`src/rtl/csi2rx_rgb666_b2p.sv`:
```
// ---------------------------------------------------------------------------
// csi2rx_rgb666_b2p
//
// Receive-side RGB666 byte-to-pixel unpacker. Takes the 32-bit payload dwords
// of one CSI-2 long packet (a line) and turns them back into 18-bit pixels,
// one per handshake. It undoes the TX pixel-to-dword packer.
//
// The payload is an LSB-first bitstream:
//   - pixel n sits at stream bits [18n+17:18n];
//   - dword k carries stream bits [32k+31:32k].
//
// Dwords are shifted into an accumulator. Pixels are taken from its bottom
// 18 bits. Two counters track the line:
//   - bits_rem: payload bits not yet emitted as pixels;
//   - dw_rem:   dwords still to be accepted.
//
// Ports
//   clk                   clock
//   rst_n                 asynchronous active-low reset
//   rgb666_convrn_enable  block enable; low forces IDLE and flushes the buffer
//   line_start            one-cycle pulse starting a line; samples line_wc
//   line_wc    [WC_W]     payload byte count of the line
//   dw         [32]       payload dword
//   dw_vld                dword valid
//   dw_rdy                dword accepted when dw_vld && dw_rdy
//   pixel_data [18]       pixel
//   pixel_vld             pixel valid
//   pixel_rdy             pixel consumed when pixel_vld && pixel_rdy
//   pixel_eol             last pixel of the line (qualified by pixel_vld)
//   len_err               one-cycle pulse on a line-length error
// ---------------------------------------------------------------------------
module csi2rx_rgb666_b2p #(
    parameter int BUF_W = 64,
    parameter int WC_W  = 16
) (
    input  logic            clk,
    input  logic            rst_n,
    input  logic            rgb666_convrn_enable,
    input  logic            line_start,
    input  logic [WC_W-1:0] line_wc,
    input  logic [31:0]     dw,
    input  logic            dw_vld,
    output logic            dw_rdy,
    output logic [17:0]     pixel_data,
    output logic            pixel_vld,
    input  logic            pixel_rdy,
    output logic            pixel_eol,
    output logic            len_err
);

    localparam int FILL_W = $clog2(BUF_W + 1);
    localparam int BR_W   = WC_W + 3;
    localparam int DR_W   = WC_W - 1;

    localparam logic [FILL_W-1:0] FILL_PIX = FILL_W'(18);
    localparam logic [FILL_W-1:0] FILL_DW  = FILL_W'(32);
    localparam logic [BR_W-1:0]   BITS_PIX = BR_W'(18);
    localparam logic [BR_W-1:0]   BITS_EOL = BR_W'(36);

    typedef enum logic [1:0] {
        IDLE,
        ACTIVE,
        TAIL
    } state_t;

    state_t            state;
    state_t            state_nxt;
    logic [BUF_W-1:0]  acc;
    logic [BUF_W-1:0]  acc_nxt;
    logic [FILL_W-1:0] fill;
    logic [FILL_W-1:0] fill_nxt;
    logic [BR_W-1:0]   bits_rem;
    logic [BR_W-1:0]   bits_rem_nxt;
    logic [DR_W-1:0]   dw_rem;
    logic [DR_W-1:0]   dw_rem_nxt;
    logic              len_err_nxt;

    logic              accept;
    logic              pop;
    logic [FILL_W-1:0] fill_pop;
    logic [BUF_W-1:0]  acc_pop;
    logic [DR_W-1:0]   dw_rem_acc;
    logic [BUF_W-1:0]  dw_ext;
    logic [BR_W-1:0]   wc_bits;
    logic [DR_W-1:0]   wc_dwords;

    // Line-length conversions:
    //   - wc_bits:   payload bits in the line;
    //   - wc_dwords: dwords in the line, with the last dword rounded up.
    assign wc_bits   = {line_wc, 3'b000};
    assign wc_dwords = DR_W'(({1'b0, line_wc} + (WC_W + 1)'(3)) >> 2);
    assign dw_ext    = {{(BUF_W - 32){1'b0}}, dw};

    // Output decode.
    // pixel_vld and pixel_eol depend only on registers.
    // dw_rdy also depends on line_start: a restarting line must not swallow
    // a dword that belongs to either the old line or the new line.
    // The fill <= 32 limit leaves room for a whole dword even when no pixel
    // is popped in the same cycle.
    always_comb begin
        dw_rdy     = 1'b0;
        pixel_vld  = 1'b0;
        pixel_eol  = 1'b0;
        pixel_data = acc[17:0];
        case (state)
            ACTIVE: begin
                pixel_vld = (fill >= FILL_PIX) && (bits_rem >= BITS_PIX);
                pixel_eol = pixel_vld && (bits_rem < BITS_EOL);
                dw_rdy    = (dw_rem != '0) && (fill <= FILL_DW) && !line_start;
            end
            TAIL: begin
                dw_rdy = (dw_rem != '0) && !line_start;
            end
            default: begin
                dw_rdy = 1'b0;
            end
        endcase
    end

    assign accept = dw_vld && dw_rdy;
    assign pop    = pixel_vld && pixel_rdy;

    // Pop-then-accept ordering.
    // An outgoing pixel leaves the accumulator first. The incoming dword then
    // lands just above the bits that remain.
    assign fill_pop   = pop ? (fill - FILL_PIX) : fill;
    assign acc_pop    = pop ? (acc >> 18) : acc;
    assign dw_rem_acc = accept ? (dw_rem - DR_W'(1)) : dw_rem;

    // Next-state and datapath update.
    // Priority, highest first:
    //   1. enable low;
    //   2. line_start, which aborts any line in flight;
    //   3. normal per-state behaviour.
    always_comb begin
        state_nxt    = state;
        acc_nxt      = acc;
        fill_nxt     = fill;
        bits_rem_nxt = bits_rem;
        dw_rem_nxt   = dw_rem;
        len_err_nxt  = 1'b0;

        if (!rgb666_convrn_enable) begin
            state_nxt    = IDLE;
            acc_nxt      = '0;
            fill_nxt     = '0;
            bits_rem_nxt = '0;
            dw_rem_nxt   = '0;
        end else if (line_start) begin
            // A new line inside a running one is an error. The restart still
            // happens in this same cycle.
            if (state != IDLE) begin
                len_err_nxt = 1'b1;
            end
            acc_nxt  = '0;
            fill_nxt = '0;
            if (line_wc == '0) begin
                len_err_nxt  = 1'b1;
                state_nxt    = IDLE;
                bits_rem_nxt = '0;
                dw_rem_nxt   = '0;
            end else begin
                state_nxt    = ACTIVE;
                bits_rem_nxt = wc_bits;
                dw_rem_nxt   = wc_dwords;
            end
        end else begin
            case (state)
                ACTIVE: begin
                    acc_nxt      = acc_pop | (accept ? (dw_ext << fill_pop) : '0);
                    fill_nxt     = fill_pop + (accept ? FILL_DW : '0);
                    bits_rem_nxt = pop ? (bits_rem - BITS_PIX) : bits_rem;
                    dw_rem_nxt   = dw_rem_acc;
                    // The eol pop discards padding and residue bits.
                    // Dwords not yet received are drained in TAIL.
                    // Leftover bits mean line_wc was not a multiple of 9.
                    if (pop && pixel_eol) begin
                        acc_nxt      = '0;
                        fill_nxt     = '0;
                        bits_rem_nxt = '0;
                        state_nxt    = (dw_rem_acc == '0) ? IDLE : TAIL;
                        len_err_nxt  = (bits_rem != BITS_PIX);
                    end
                end
                TAIL: begin
                    dw_rem_nxt = dw_rem_acc;
                    if (dw_rem_acc == '0) begin
                        state_nxt = IDLE;
                    end
                end
                default: begin
                    state_nxt = IDLE;
                end
            endcase
        end
    end

    // State register.
    always_ff @(posedge clk or negedge rst_n) begin
        if (!rst_n) begin
            state <= IDLE;
        end else begin
            state <= state_nxt;
        end
    end

    // Datapath registers.
    // len_err is registered, so each error shows as a one-cycle pulse in the
    // cycle after its cause.
    always_ff @(posedge clk or negedge rst_n) begin
        if (!rst_n) begin
            acc      <= '0;
            fill     <= '0;
            bits_rem <= '0;
            dw_rem   <= '0;
            len_err  <= 1'b0;
        end else begin
            acc      <= acc_nxt;
            fill     <= fill_nxt;
            bits_rem <= bits_rem_nxt;
            dw_rem   <= dw_rem_nxt;
            len_err  <= len_err_nxt;
        end
    end

endmodule

```
`config.mk`:
```
export PLATFORM = asap7
export DESIGN_NAME = csi2rx_rgb666_b2p
export DESIGN_NICKNAME = d
export VERILOG_FILES = /design/src/rtl/csi2rx_rgb666_b2p.sv
export SDC_FILE = /design/constraint.sdc
export NUM_CORES = 1
export LEC_CHECK = 0
export CAP_MARGIN = 25
export CORE_AREA = 1 1 19.3 19.5
export CORNER = TC
export DETAILED_ROUTE_END_ITERATION = 12
export DIE_AREA = 0 0 20.3 20.5
export DONT_BUFFER_PORTS = 1
export GPL_ROUTABILITY_DRIVEN = 0
export PLACE_DENSITY_LB_ADDON = 0.08
export SYNTH_ARGS = -nofsm -noshare
export SYNTH_HDL_FRONTEND = slang
export SYNTH_SLANG_ARGS = --single-unit
```
`constraint.sdc`:
```
# times in ps, capacitances in fF
create_clock -name clk -period 420 [get_ports clk]
set_input_delay 84 -clock clk [delete_from_list [all_inputs] [get_ports clk]]
set_output_delay 84 -clock clk [all_outputs]
set_load 10 [all_outputs]
```
# After elaboration in Yosys (flattened, before gate mapping)
# Cells that the tools add are included.
# classes
add_sub_neg	5
n_reduce_logical	16
bitwise_logic	1
shift	1
eq_ne	8
n_mux	39
magnitude_cmp	4
# op_table
operator	count
64-bit 2-to-1 mux	6
19-bit 2-to-1 mux	6
15-bit 2-to-1 mux	5
64-bit bitwise OR	1
32-bit by 7-bit << shifter with 64-bit output	1
7-bit 2-to-1 mux	5
19-bit by 5-bit greater-or-equal comparator with 1-bit output (second input constant)	1
19-bit by 6-bit less-than comparator with 1-bit output (second input constant)	1
19-bit by 5-bit != test with 1-bit output (second input constant)	1
19-bit by 5-bit subtractor with 19-bit output (second input constant)	1
16-bit by 2-bit adder with 17-bit output (second input constant)	1
16-bit zero test	1
15-bit zero test	1
15-bit nonzero test	1
15-bit by 1-bit subtractor with 15-bit output (second input constant)	1
2-bit 2-to-1 mux	5
1-bit 2-to-1 mux	9
1-bit logical AND	8
4-bit != test (second input constant)	2
7-bit by 6-bit adder with 7-bit output	1
7-bit by 5-bit greater-or-equal comparator with 1-bit output (second input constant)	1
7-bit by 6-bit <= comparator with 1-bit output (second input constant)	1
7-bit by 5-bit subtractor with 7-bit output (second input constant)	1
6-bit 2-to-1 mux	1
11 further kinds	12
# totals
elab_cells	80
output_inout_bits	22
reg_bits	108
input_bits	54

# Longest topological paths before layout
# Gate-level depths: netlist (run 1).
# depth
depth_word	12
ltp_mapped	13
mapped_depth_nobuf	10

# Worst setup path before layout (run 1)
# OpenSTA, ideal clock, no wires.
# synth_timing
kind	flip-flop to flip-flop
start	register bits_rem[1]
end	register acc[19]
setup_ps	19.4
period_less_slack_ps	431.3
stages_incl_launch_ff	13
required_time_ps	400.6
n_path_buf	2
path_slack_ps	-11.3
arrival_ps	412.0
cell_sequence	DFFASRHQNx1 -> AND3x1 -> OA21x2 -> AO22x2 -> INVx3 -> NAND2x1 -> BUFx2 -> BUFx2 -> OA211x2 -> AND4x1 -> AOI211x1 -> AOI21x1 -> AO222x2
# synth_between
elab_chain_cells	12
elab_cells_between_ends	17
cone_classes	2 x order compare; 1 x shift; 9 x mux; 1 x bitwise; 4 x reduce/logical
# synth_rtl
item	line	source
from (decl)	72	logic [BR_W-1:0] bits_rem;
from (signal assigned)	220	bits_rem <= bits_rem_nxt;
19-bit by 5-bit greater-or-equal comparator with 1-bit output	107	pixel_vld = (fill >= FILL_PIX) && (bits_rem >= BITS_PIX);
1-bit logical AND	107	
1-bit 2-to-1 mux	105	case (state)
1-bit logical AND	121	assign pop = pixel_vld && pixel_rdy;
7-bit 2-to-1 mux	126	assign fill_pop = pop ? (fill - FILL_PIX) : fill;
32-bit by 7-bit << shifter with 64-bit output	170	acc_nxt = acc_pop | (accept ? (dw_ext << fill_pop) : '0);
64-bit 2-to-1 mux	170	
64-bit bitwise OR	170	
64-bit 2-to-1 mux (*)	177	if (pop && pixel_eol) begin
64-bit 2-to-1 mux (*)	168	case (state)
64-bit 2-to-1 mux (*)	149	end else if (line_start) begin
64-bit 2-to-1 mux (*)	143	if (!rgb666_convrn_enable) begin
to (signal assigned)	218	acc <= acc_nxt;
to (decl)	68	logic [BUF_W-1:0] acc;
# Mark *: on every way between the ends. The rest lies on a longest branch, timed or not. The select of a mux whose other input is x is not followed.
# A chain may end at the register's enable or synchronous reset.

# Worst setup path after layout (run 1)
# layout_timing
start	register bits_rem[3]
end	register acc[25]
# Same word-level chain as after synthesis.

==> results of run 1 <==
-- repair_timing --
action / 4_1_cts / 5_1_grt
setup buffers: 9 / 8
hold buffers: 1 / 0
endpoints found under the hold margin: 106 / 0
endpoints found under the setup margin: 55 / 61
cloned: 1 / 4
pin swaps: 6 / 15
-- power groups by stage --
| stage | clock (mW) | sequential [mW] | combinational, mW |
|---|---|---|---|
| after floorplan | 0 | 0.194 | 0.106 |
| after CTS | 0.173 | 0.186 | 0.141 |
| after detailed placement | 0 | 0.192 | 0.134 |
| after global routing | 0.180 | 0.187 | 0.151 |
| after global placement | 0 | 0.192 | 0.134 |
| final | 0.174 | 0.186 | 0.145 |
-- critical path, stage by stage (launching register included) --
cell,delay [ps]
DFFASRHQNx1,67
AND3x4,35
OA21x2,28
AO22x2,34
BUFx6f,25
OR4x1,49
BUFx3,26
AND2x4,26
BUFx6f,25
NAND2x2,17
OA22x2,26
OA21x2,24
AO222x2,25
-- final cells by class --
type | instances | area (sq um)
clock buffer | 12 | 1.473
clock inverter | 3 | 0.2624
fill | 1847 | 164.1
inverter | 103 | 4.564
multi-input combinational | 898 | 96.29
sequential | 106 | 40.18
tap | 136 | 3.966
tie | 106 | 4.636
timing repair buffer | 195 | 19.60
-- per-stage QoR --
step | area (sq um) | cells
finish | 171.0 | 1559
global route | 171.0 | 1559
CTS | 168.6 | 1547
detailed placement | 165.2 | 1521
global placement | 165.2 | 1521
floorplan | 153.6 | 1334
-- kinds of logic after synthesis --
family | Yosys count | synth area share [%]
XOR/XNOR | 30 | 3.238
other | 1 | 0.02944
flip-flops | 106 | 27.04
AO/OA/AOI/OAI | 390 | 31.04
AND/OR/NAND/NOR | 478 | 29.43
buffers and inverters | 224 | 9.224
-- cell usage in the layout, fill, tap and decap left out, types with 35 or more instances in the layout --
cell type | netlist | final
BUFx3 | 4 | 155
OR3x1 | 133 | 132
DFFASRHQNx1 | 106 | 106
TIEHIx1 | 1 | 106
AO21x1 | 106 | 104
INVx1 | 102 | 101
AND3x1 | 80 | 73
AND2x2 | 79 | 69
AO32x1 | 52 | 52
NAND2x1 | 52 | 48
OA21x2 | 45 | 45
OA211x2 | 40 | 40
OR2x2 | 36 | 35
BUFx6f | 4 | 35
-- metal layers --
metal  GRT usage (%)  vias to the layer above  part of all wire, %
M7           0.02749                        -                    0
M6                 0                        0                 0.13
M5             2.348                        8                  2.6
M4             3.670                       99                   14
M3             24.89                     1250                   45
M2             34.17                     7550                   38
M1                 -                     4843                    -
-- registers in the layout (all words and copies together) (netlist names) --
signal,flops
acc,64
len_err,1
dw_rem,15
bits_rem,18
fill,6
state,2
-- synthesized netlist by cell type (all sizes together), types with 16 or more instances --
cell | n | area, sq um
AO22 | 31 | 4.082
DFFASRHQN | 106 | 40.18
OR2 | 36 | 3.149
AND2 | 80 | 7.057
OR3 | 133 | 11.63
OR4 | 17 | 1.735
AO32 | 52 | 6.065
OA21 | 45 | 4.593
INV | 103 | 4.534
XNOR2 | 21 | 3.368
AOI21 | 16 | 1.866
NOR2 | 21 | 1.837
OA211 | 40 | 4.666
NAND2 | 52 | 4.549
AND3 | 81 | 7.100
AO21 | 106 | 9.273
AO221 | 33 | 4.811
AND4 | 40 | 4.082
AO222 | 23 | 4.024
BUF | 121 | 9.171
-- worst paths after layout --
kind	startpoint	to	slack [ps]
worst max-delay path	bits_rem[3]$_DFFE_PN0P_	acc[25]$_DFFE_PN0P_	-8
worst min-delay path	rgb666_convrn_enable	bits_rem[17]$_DFFE_PN0P_	11
worst max register to register	bits_rem[3]$_DFFE_PN0P_	acc[25]$_DFFE_PN0P_	-8
worst min register to register	acc[38]$_DFFE_PN0P_	acc[38]$_DFFE_PN0P_	57
max in group asynchronous	rst_n	acc[35]$_DFFE_PN0P_	339
min in group asynchronous	rst_n	dw_rem[7]$_DFFE_PN0P_	25
==> results.json, run 1 <==
{
  "core_area_sq_um": 335.1,
  "drcViolationCount": 0,
  "cts_tree": "built",
  "antenna_left": 0,
  "final_nets": 1473,
  "ys_types": 42,
  "grt_pass1_vias": 11482,
  "startpoint_type": "flop",
  "hold_class": "in -> reg",
  "clock_latency_ps": 72,
  "clkTransAtPathRegs_ps": 34,
  "yosysWarnings": 1,
  "p_sw_mw": 0.1892,
  "grt_pass1_wl_um": 6838,
  "die_w_um": 20.30,
  "wl_m4_um": 663,
  "final.setup.tns_ps": -81.22,
  "drv_slew": 0,
  "viasPerCell": 8.820,
  "grt_max_degree": 107,
  "maxCapViolCount": 0,
  "post-route-period-util_pct": 101.9,
  "routed-wl-m3_um": 2141,
  "ys_ff_latch": 106,
  "num_antenna_cells": 0,
  "crit_required_ps": 472,
  "min_path_cells": 1,
  "cp-end-kind": "flop",
  "fin_util_pct": 51.02,
  "layout-drive-gt1-share_pct": 35.21,
  "drt-pass1-iter-count": 4,
  "skew_ps": 7.128,
  "cts-buffers-inserted": 9,
  "grt_overflow": 0,
  "grtUsageTotal_pct": 13.32,
  "rsz0062_at_grt": "true",
  "drtIter0Drc": 505,
  "timing.hold.ws_ps": 10.92,
  "fmax_ghz": 2.336,
  "max-clock-path-buffers": 2,
  "syn_inst": 1229,
  "syn_to_final_growth_pct": 15.06,
  "power.share.sequential_pct": 36.9,
  "worstMarginPinSlew_ps": 183.2,
  "intPower_mw": 0.3159,
  "wl_m2_um": 1793,
  "dominantRegCellSynth": "DFFASRHQNx1",
  "dp_hpwl_um": 3430,
  "io_buffers": 0,
  "vias": 13750,
  "p_comb_share_pct": 28.8,
  "r2r_cells": 12,
  "violations": "negative setup slack",
  "avgSynthCellArea_sq_um": 0.1209,
  "hold_viol_final": 0,
  "ys_seq_area_share_pct": 27.04,
  "dieHeight_um": 20.50,
  "io_pins": 76,
  "outcome": "complete, but fails checks",
  "min_period_ps": 428.0,
  "powerDensity_mw_per_mm2": 2955,
  "setup_viol": 24,
  "cts_sinks": 106,
  "switching_share_pct": 37.45,
  "p_leak_nw": 160.8,
  "cp.arrival_ps": 480,
  "critical_path_class": "reg -> reg",
  "peakVddDrop_mv": 1.512,
  "clock-root-buffer": "BUFx4",
  "start_util_pct": 44.34,
  "drt-total-wl_um": 4726,
  "rows": 68,
  "synth-async-reset-ratio_pct": 100.0,
  "critPathMaxFanout": 8,
  "syn-cell-area_sq_um": 148.6,
  "dpl_worst_slack_ps": -8.960,
  "wl_per_cell_um": 3.031,
  "fin_ws_ps": -8.001,
  "htree_levels": 3,
  "slew_headroom_pct": 42.75,
  "power_frac_clock_pct": 34.4,
  "design.die.area_sq_um": 416.2,
  "design_power_total_mw": 0.5053
}
Note: power is estimated with default switching activity, not from simulation.
==> inputs of run 2 (changes only) <==
--- a/config.mk
+++ b/config.mk
@@ -6,6 +6,8 @@
 export NUM_CORES = 1
 export LEC_CHECK = 0
 export CAP_MARGIN = 25
+export CELL_PAD_IN_SITES_DETAIL_PLACEMENT = 1
+export CELL_PAD_IN_SITES_GLOBAL_PLACEMENT = 1
 export CORE_AREA = 1 1 19.3 19.5
 export CORNER = TC
 export DETAILED_ROUTE_END_ITERATION = 12
==> results.json, run 2 (synthesis results as in run 1) <==
{
  "die_w_um": 20.30,
  "viasPerCell": 8.815,
  "biggestRegsByFlops": "acc x64, bits_rem x18, dw_rem x15",
  "drtIter0Drc": 440,
  "startpoint_type": "flop",
  "cts_sinks": 106,
  "dpl_worst_slack_ps": -13.05,
  "design.die.area_sq_um": 416.2,
  "num_antenna_cells": 0,
  "cp-end-kind": "flop",
  "critical_path_class": "reg -> reg",
  "cts_tree": "built",
  "rows": 68,
  "dp.cells": 1523,
  "cts-buffers-inserted": 9,
  "drt-total-wl_um": 4931,
  "fin_area_sq_um": 173.3,
  "skew_ps": 6.845,
  "dp_hpwl_um": 3633,
  "hold_class": "in -> reg",
  "drt-pass1-iter-count": 4,
  "drcViolationCount": 0,
  "p_leak_nw": 166.6,
  "path_cells": "AND3x2 -> OR4x1 -> AO22x2 -> BUFx6f -> BUFx12f -> OR3x1 -> NAND2x1 -> BUFx3 -> AND2x4 -> BUFx6f -> AO21x1 -> OA21x2 -> OA21x2",
  "clkTransAtPathRegs_ps": 31,
  "final_common_cell": "BUFx3",
  "wl_per_cell_um": 3.127,
  "fin_ws_ps": -13.00,
  "slew_headroom_pct": 44.36,
  "htree_levels": 3,
  "routed-wl-m3_um": 2322,
  "vias": 13902,
  "start_util_pct": 44.34,
  "cp.depth": 13,
  "crit_required_ps": 474,
  "fillers": 2371,
  "io_buffers": 0,
  "io_pins": 76,
  "critPathTopFamily": "simple AND/OR/NAND/NOR gates",
  "worstMarginPinSlew_ps": 178.1,
  "grt_pass1_vias": 12178,
  "instances_no_fill": 1577,
  "core_area_sq_um": 335.1,
  "max-clock-path-buffers": 2,
  "most-common-layout-cells": "BUFx3 (159), OR3x1 (133), DFFASRHQNx1 (106), TIEHIx1 (106), AO21x1 (105)",
  "powerDensity_mw_per_mm2": 2931,
  "regArea_sq_um": 40.18,
  "post-route-period-util_pct": 103.1,
  "max_stage_delay_ps": 65,
  "grt_pass1_wl_um": 7148,
  "min_period_ps": 433.0,
  "cp.arrival_ps": 487,
  "drv_slew": 0,
  "top_layer_used": "M7",
  "largest_reg_flops": 64,
  "maxCapViolCount": 0,
  "dieHeight_um": 20.50,
  "clock-root-buffer": "BUFx4",
  "syn_to_final_growth_pct": 16.66,
  "wl_m2_um": 1909,
  "critPathMaxFanout": 6,
  "crit_slowest_cell": "DFFASRHQNx1",
  "setup_viol": 42,
  "outcome": "complete, but fails checks",
  "grt_max_degree": 107,
  "cp_num_buf_inv": 4,
  "final_nets": 1490,
  "r2r_cells": 13,
  "fmax_ghz": 2.309,
  "rsz0062_at_grt": "true",
  "wl_m4_um": 559,
  "min_path_cells": 1,
  "antenna_left": 0,
  "peakVddDrop_mv": 1.411,
  "layout-drive-gt1-share_pct": 36.36,
  "hold_viol_final": 0,
  "grtUsageTotal_pct": 13.93,
  "violations": "negative setup slack",
  "clock_latency_ps": 75,
  "grt_overflow": 0,
  "top_register": "acc",
  "placed_area_sq_um": 165.3,
  "multi_input_area_sq_um": 96.59
}
[run 2: cell types whose count changed in the layout (fill, tap and decap cells not counted), moves of 2 or more]
| cell | delta |
|---|---|
| AND4x1 | -3 |
| AND3x1 | -4 |
| BUFx4f | +3 |
| BUFx12f | +2 |
| BUFx2 | +2 |
| BUFx3 | +4 |
| AND4x2 | +3 |
| AND2x2 | -2 |
| BUFx6f | +5 |
| AND2x4 | +4 |
| AND3x2 | +4 |
[run 2: stage by stage]
| step | util, % | TNS, ps | hold WS (ps) | power, mW |
|---|---|---|---|---|
| 3_3_place_gp | 49.31 | -124.3 | 57.35 | 0.3248 |
| 3_5_place_dp | 49.31 | -184.6 | 57.55 | 0.3254 |
| 4_1_cts | 51.01 | -88.77 | 2.665 | 0.5054 |
| 5_1_grt | 51.73 | -673.8 | 1.080 | 0.5251 |
| 2_1_floorplan | - | -3.954 | 55.15 | 0.3003 |
| 6_report | 51.73 | -229.6 | 8.224 | 0.5081 |
[run 2: path summary, 6_finish.rpt]
kind,startpoint,end,slack [ps]
worst min-delay path,rgb666_convrn_enable,bits_rem[17]$_DFFE_PN0P_,8
max in group asynchronous,rst_n,acc[19]$_DFFE_PN0P_,342
worst min register to register,acc[38]$_DFFE_PN0P_,acc[38]$_DFFE_PN0P_,56
worst max-delay path,fill[3]$_DFFE_PN0P_,acc[49]$_DFFE_PN0P_,-13
worst max register to register,fill[3]$_DFFE_PN0P_,acc[49]$_DFFE_PN0P_,-13
min in group asynchronous,rst_n,len_err$_DFF_PN0_,20
[run 2: area by class of cell]
class | instances | area share (%)
clock buffers | 13 | 0.8748
clock inverters | 3 | 0.1514
inverters | 103 | 2.633
multi-input cells | 900 | 55.72
flip-flops and latches | 106 | 23.18
well taps | 136 | 2.288
tie cells | 106 | 2.675
repair buffers | 210 | 12.47
[run 2: per-layer routing]
metal | global-route usage, % | vias to the layer above
M3 | 27.50 | 1057
M1 | - | 4879
M2 | 34.32 | 7853
M6 | 0.07603 | 2
M7 | 0.06872 | -
M5 | 2.695 | 7
M4 | 3.180 | 104
[run 2: power by group]
part           total, mW  internal [mW]  leakage, nW  switching, mW
sequential         0.187          0.180         15.4        0.00674
combinational      0.146         0.0679          149         0.0784
clock              0.175         0.0687         2.17          0.106
total              0.508          0.317          167          0.191
[run 2: timing repair]
item | in CTS | in global routing
setup buffers | 21 | 12
hold endpoints to repair | 106 | 0
endpoints found under the setup margin | 60 | 68
pin swaps | 31 | 33
hold buffers | 1 | 0
gates cloned | 1 | 5
==> inputs of run 3 (changes only) <==
==> constraint.sdc (replaced) <==
# times in ps, capacitances in fF
create_clock -name clk -period 420 [get_ports clk]
set_input_delay 21 -clock clk [delete_from_list [all_inputs] [get_ports clk]]
set_output_delay 21 -clock clk [all_outputs]
set_load 10 [all_outputs]
==> results.json, run 3 (synthesis results as in run 1) <==
{
  "cp.arrival_ps": 518,
  "layout-drive-gt1-share_pct": 39.89,
  "setup_viol": 66,
  "clock_latency_ps": 75,
  "worstMarginPinSlew_ps": 220.1,
  "drv_slew": 0,
  "power.share.sequential_pct": 35.1,
  "num_antenna_cells": 0,
  "critPathMaxFanout": 6,
  "io_buffers": 0,
  "routed-wl-m3_um": 2473,
  "clkTransAtPathRegs_ps": 36,
  "post-route-period-util_pct": 107.5,
  "wl_m4_um": 650,
  "viasPerCell": 8.735,
  "critical_path_class": "reg -> reg",
  "slew_headroom_pct": 31.22,
  "grt_pass1_wl_um": 7315,
  "dp_hpwl_um": 3620,
  "hold_class": "in -> async",
  "dp.cells": 1528,
  "outcome": "complete, but fails checks",
  "grt_pass1_vias": 12444,
  "drcViolationCount": 0,
  "crit_required_ps": 487,
  "p_sw_mw": 0.2059,
  "hold_viol_final": 0,
  "intPower_mw": 0.3230,
  "htree_levels": 3,
  "p_comb_share_pct": 31.6,
  "grt_overflow": 0,
  "dieHeight_um": 20.50,
  "powerDensity_mw_per_mm2": 2927,
  "max-clock-path-buffers": 2,
  "wl_m2_um": 1958,
  "grtUsageTotal_pct": 14.29,
  "core_area_sq_um": 335.1,
  "start_util_pct": 44.34,
  "skew_ps": 8.550,
  "instances_no_fill": 1655,
  "drtIter0Drc": 454,
  "startpoint_type": "flop",
  "top_register": "acc",
  "clock-root-buffer": "BUFx4",
  "syn_to_final_growth_pct": 21.67,
  "largest_reg_flops": 64,
  "final_common_cell": "BUFx3",
  "antenna_left": 0,
  "design_power_total_mw": 0.5292,
  "rows": 68,
  "violations": "negative setup slack",
  "cts_sinks": 106,
  "wl_per_cell_um": 3.123,
  "drt-total-wl_um": 5169,
  "peakVddDrop_mv": 1.495,
  "final_nets": 1568,
  "maxCapViolCount": 0,
  "min_period_ps": 451.4,
  "fmax_ghz": 2.215,
  "biggestRegsByFlops": "acc x64, bits_rem x18, dw_rem x15",
  "design.die.area_sq_um": 416.2,
  "p_leak_nw": 178.1,
  "drt-pass1-iter-count": 4,
  "switching_share_pct": 38.92,
  "fin_ws_ps": -31.37,
  "grt_max_degree": 107,
  "io_pins": 76,
  "rsz0062_at_grt": "true",
  "cts-buffers-inserted": 9,
  "cts_tree": "built",
  "power_frac_clock_pct": 33.3,
  "vias": 14457,
  "cp-end-kind": "flop",
  "fin_util_pct": 53.95,
  "most-common-layout-cells": "BUFx3 (155), OR3x1 (132), DFFASRHQNx1 (106), TIEHIx1 (106), AO21x1 (102)",
  "die_w_um": 20.30
}
==> run 3: cell types whose count changed in the layout (fill, tap and decap cells not counted), moves of 4 or more <==
cell,previous run,this run
BUFx2,2,72
BUFx6f,40,49
AND2x2,67,73
AND2x4,15,9
AND3x2,9,4
BUFx12f,4,8
BUFx3,159,155
==> run 3: cell type report <==
class / count / area (sq um)
fillers: 2468 / 154.3
multi-input cells: 900 / 96.69
flip-flops and latches: 106 / 40.18
repair buffers: 288 / 28.77
tie cells: 106 / 4.636
inverters: 103 / 4.564
well taps: 136 / 3.966
clock buffers: 12 / 1.371
clock inverters: 4 / 0.5978
==> run 3: final timing paths <==
kind	start	to	slack, ps	cells past startpoint
worst max register to register	fill[2]$_DFFE_PN0P_	acc[30]$_DFFE_PN0P_	-31	11
worst max-delay path	fill[2]$_DFFE_PN0P_	acc[30]$_DFFE_PN0P_	-31	11
worst min-delay path	rst_n	acc[31]$_DFFE_PN0P_	3	4
min in group clk	line_wc[7]	dw_rem[7]$_DFFE_PN0P_	4	4
worst min register to register	acc[38]$_DFFE_PN0P_	acc[38]$_DFFE_PN0P_	57	1
max in group asynchronous	rst_n	fill[6]$_DFFE_PN0P_	340	4
==> run 3: routing by layer <==
| layer | up-vias | share of wire [%] | GRT usage (%) |
|---|---|---|---|
| M6 | 0 | 0 | 0 |
| M4 | 77 | 13 | 3.434 |
| M2 | 8244 | 38 | 35.49 |
| M5 | 0 | 1.6 | 2.318 |
| M3 | 1101 | 48 | 28.25 |
| M1 | 5035 | - | - |
| M7 | - | 0 | 0 |
==> run 3: repair_timing <==
action,in CTS,in global routing
endpoints found under the hold margin,148,22
cloned,0,8
pin swaps,2,48
hold buffers,65,8
setup buffers,6,26
endpoints found under the setup margin,64,68
==> run 3: power groups by stage <==
| stage | sequential (mW) | combinational [mW] | clock [mW] |
|---|---|---|---|
| after global routing | 0.186 | 0.173 | 0.187 |
| final | 0.186 | 0.167 | 0.176 |
| after global placement | 0.192 | 0.136 | 0 |
| after CTS | 0.186 | 0.159 | 0.177 |
| after floorplan | 0.194 | 0.106 | 0 |
| after detailed placement | 0.192 | 0.136 | 0 |
==> run 3: stage by stage <==
step	TNS, ps	area [sq um]	setup WS (ps)	hold WS (ps)
after global routing	-1624	180.8	-35.09	0.6108
after detailed placement	-1026	165.9	-31.13	3.025
after floorplan	-3.907	153.6	-3.020	-0.1627
final	-1158	180.8	-31.37	3.394
after global placement	-669.1	165.9	-23.76	4.597
after CTS	-899.6	173.7	-25.76	0.1007
==> run 3: critical path: stages (launching register included) <==
cell and delay (ps):
DFFASRHQNx1 73, AND3x4 35, OR4x1 36, AO22x2 36, BUFx6f 23, BUFx12f 16
OR3x2 42, AND2x2 36, AND2x2 31, AO22x1 28, AO221x1 38, AO222x2 45
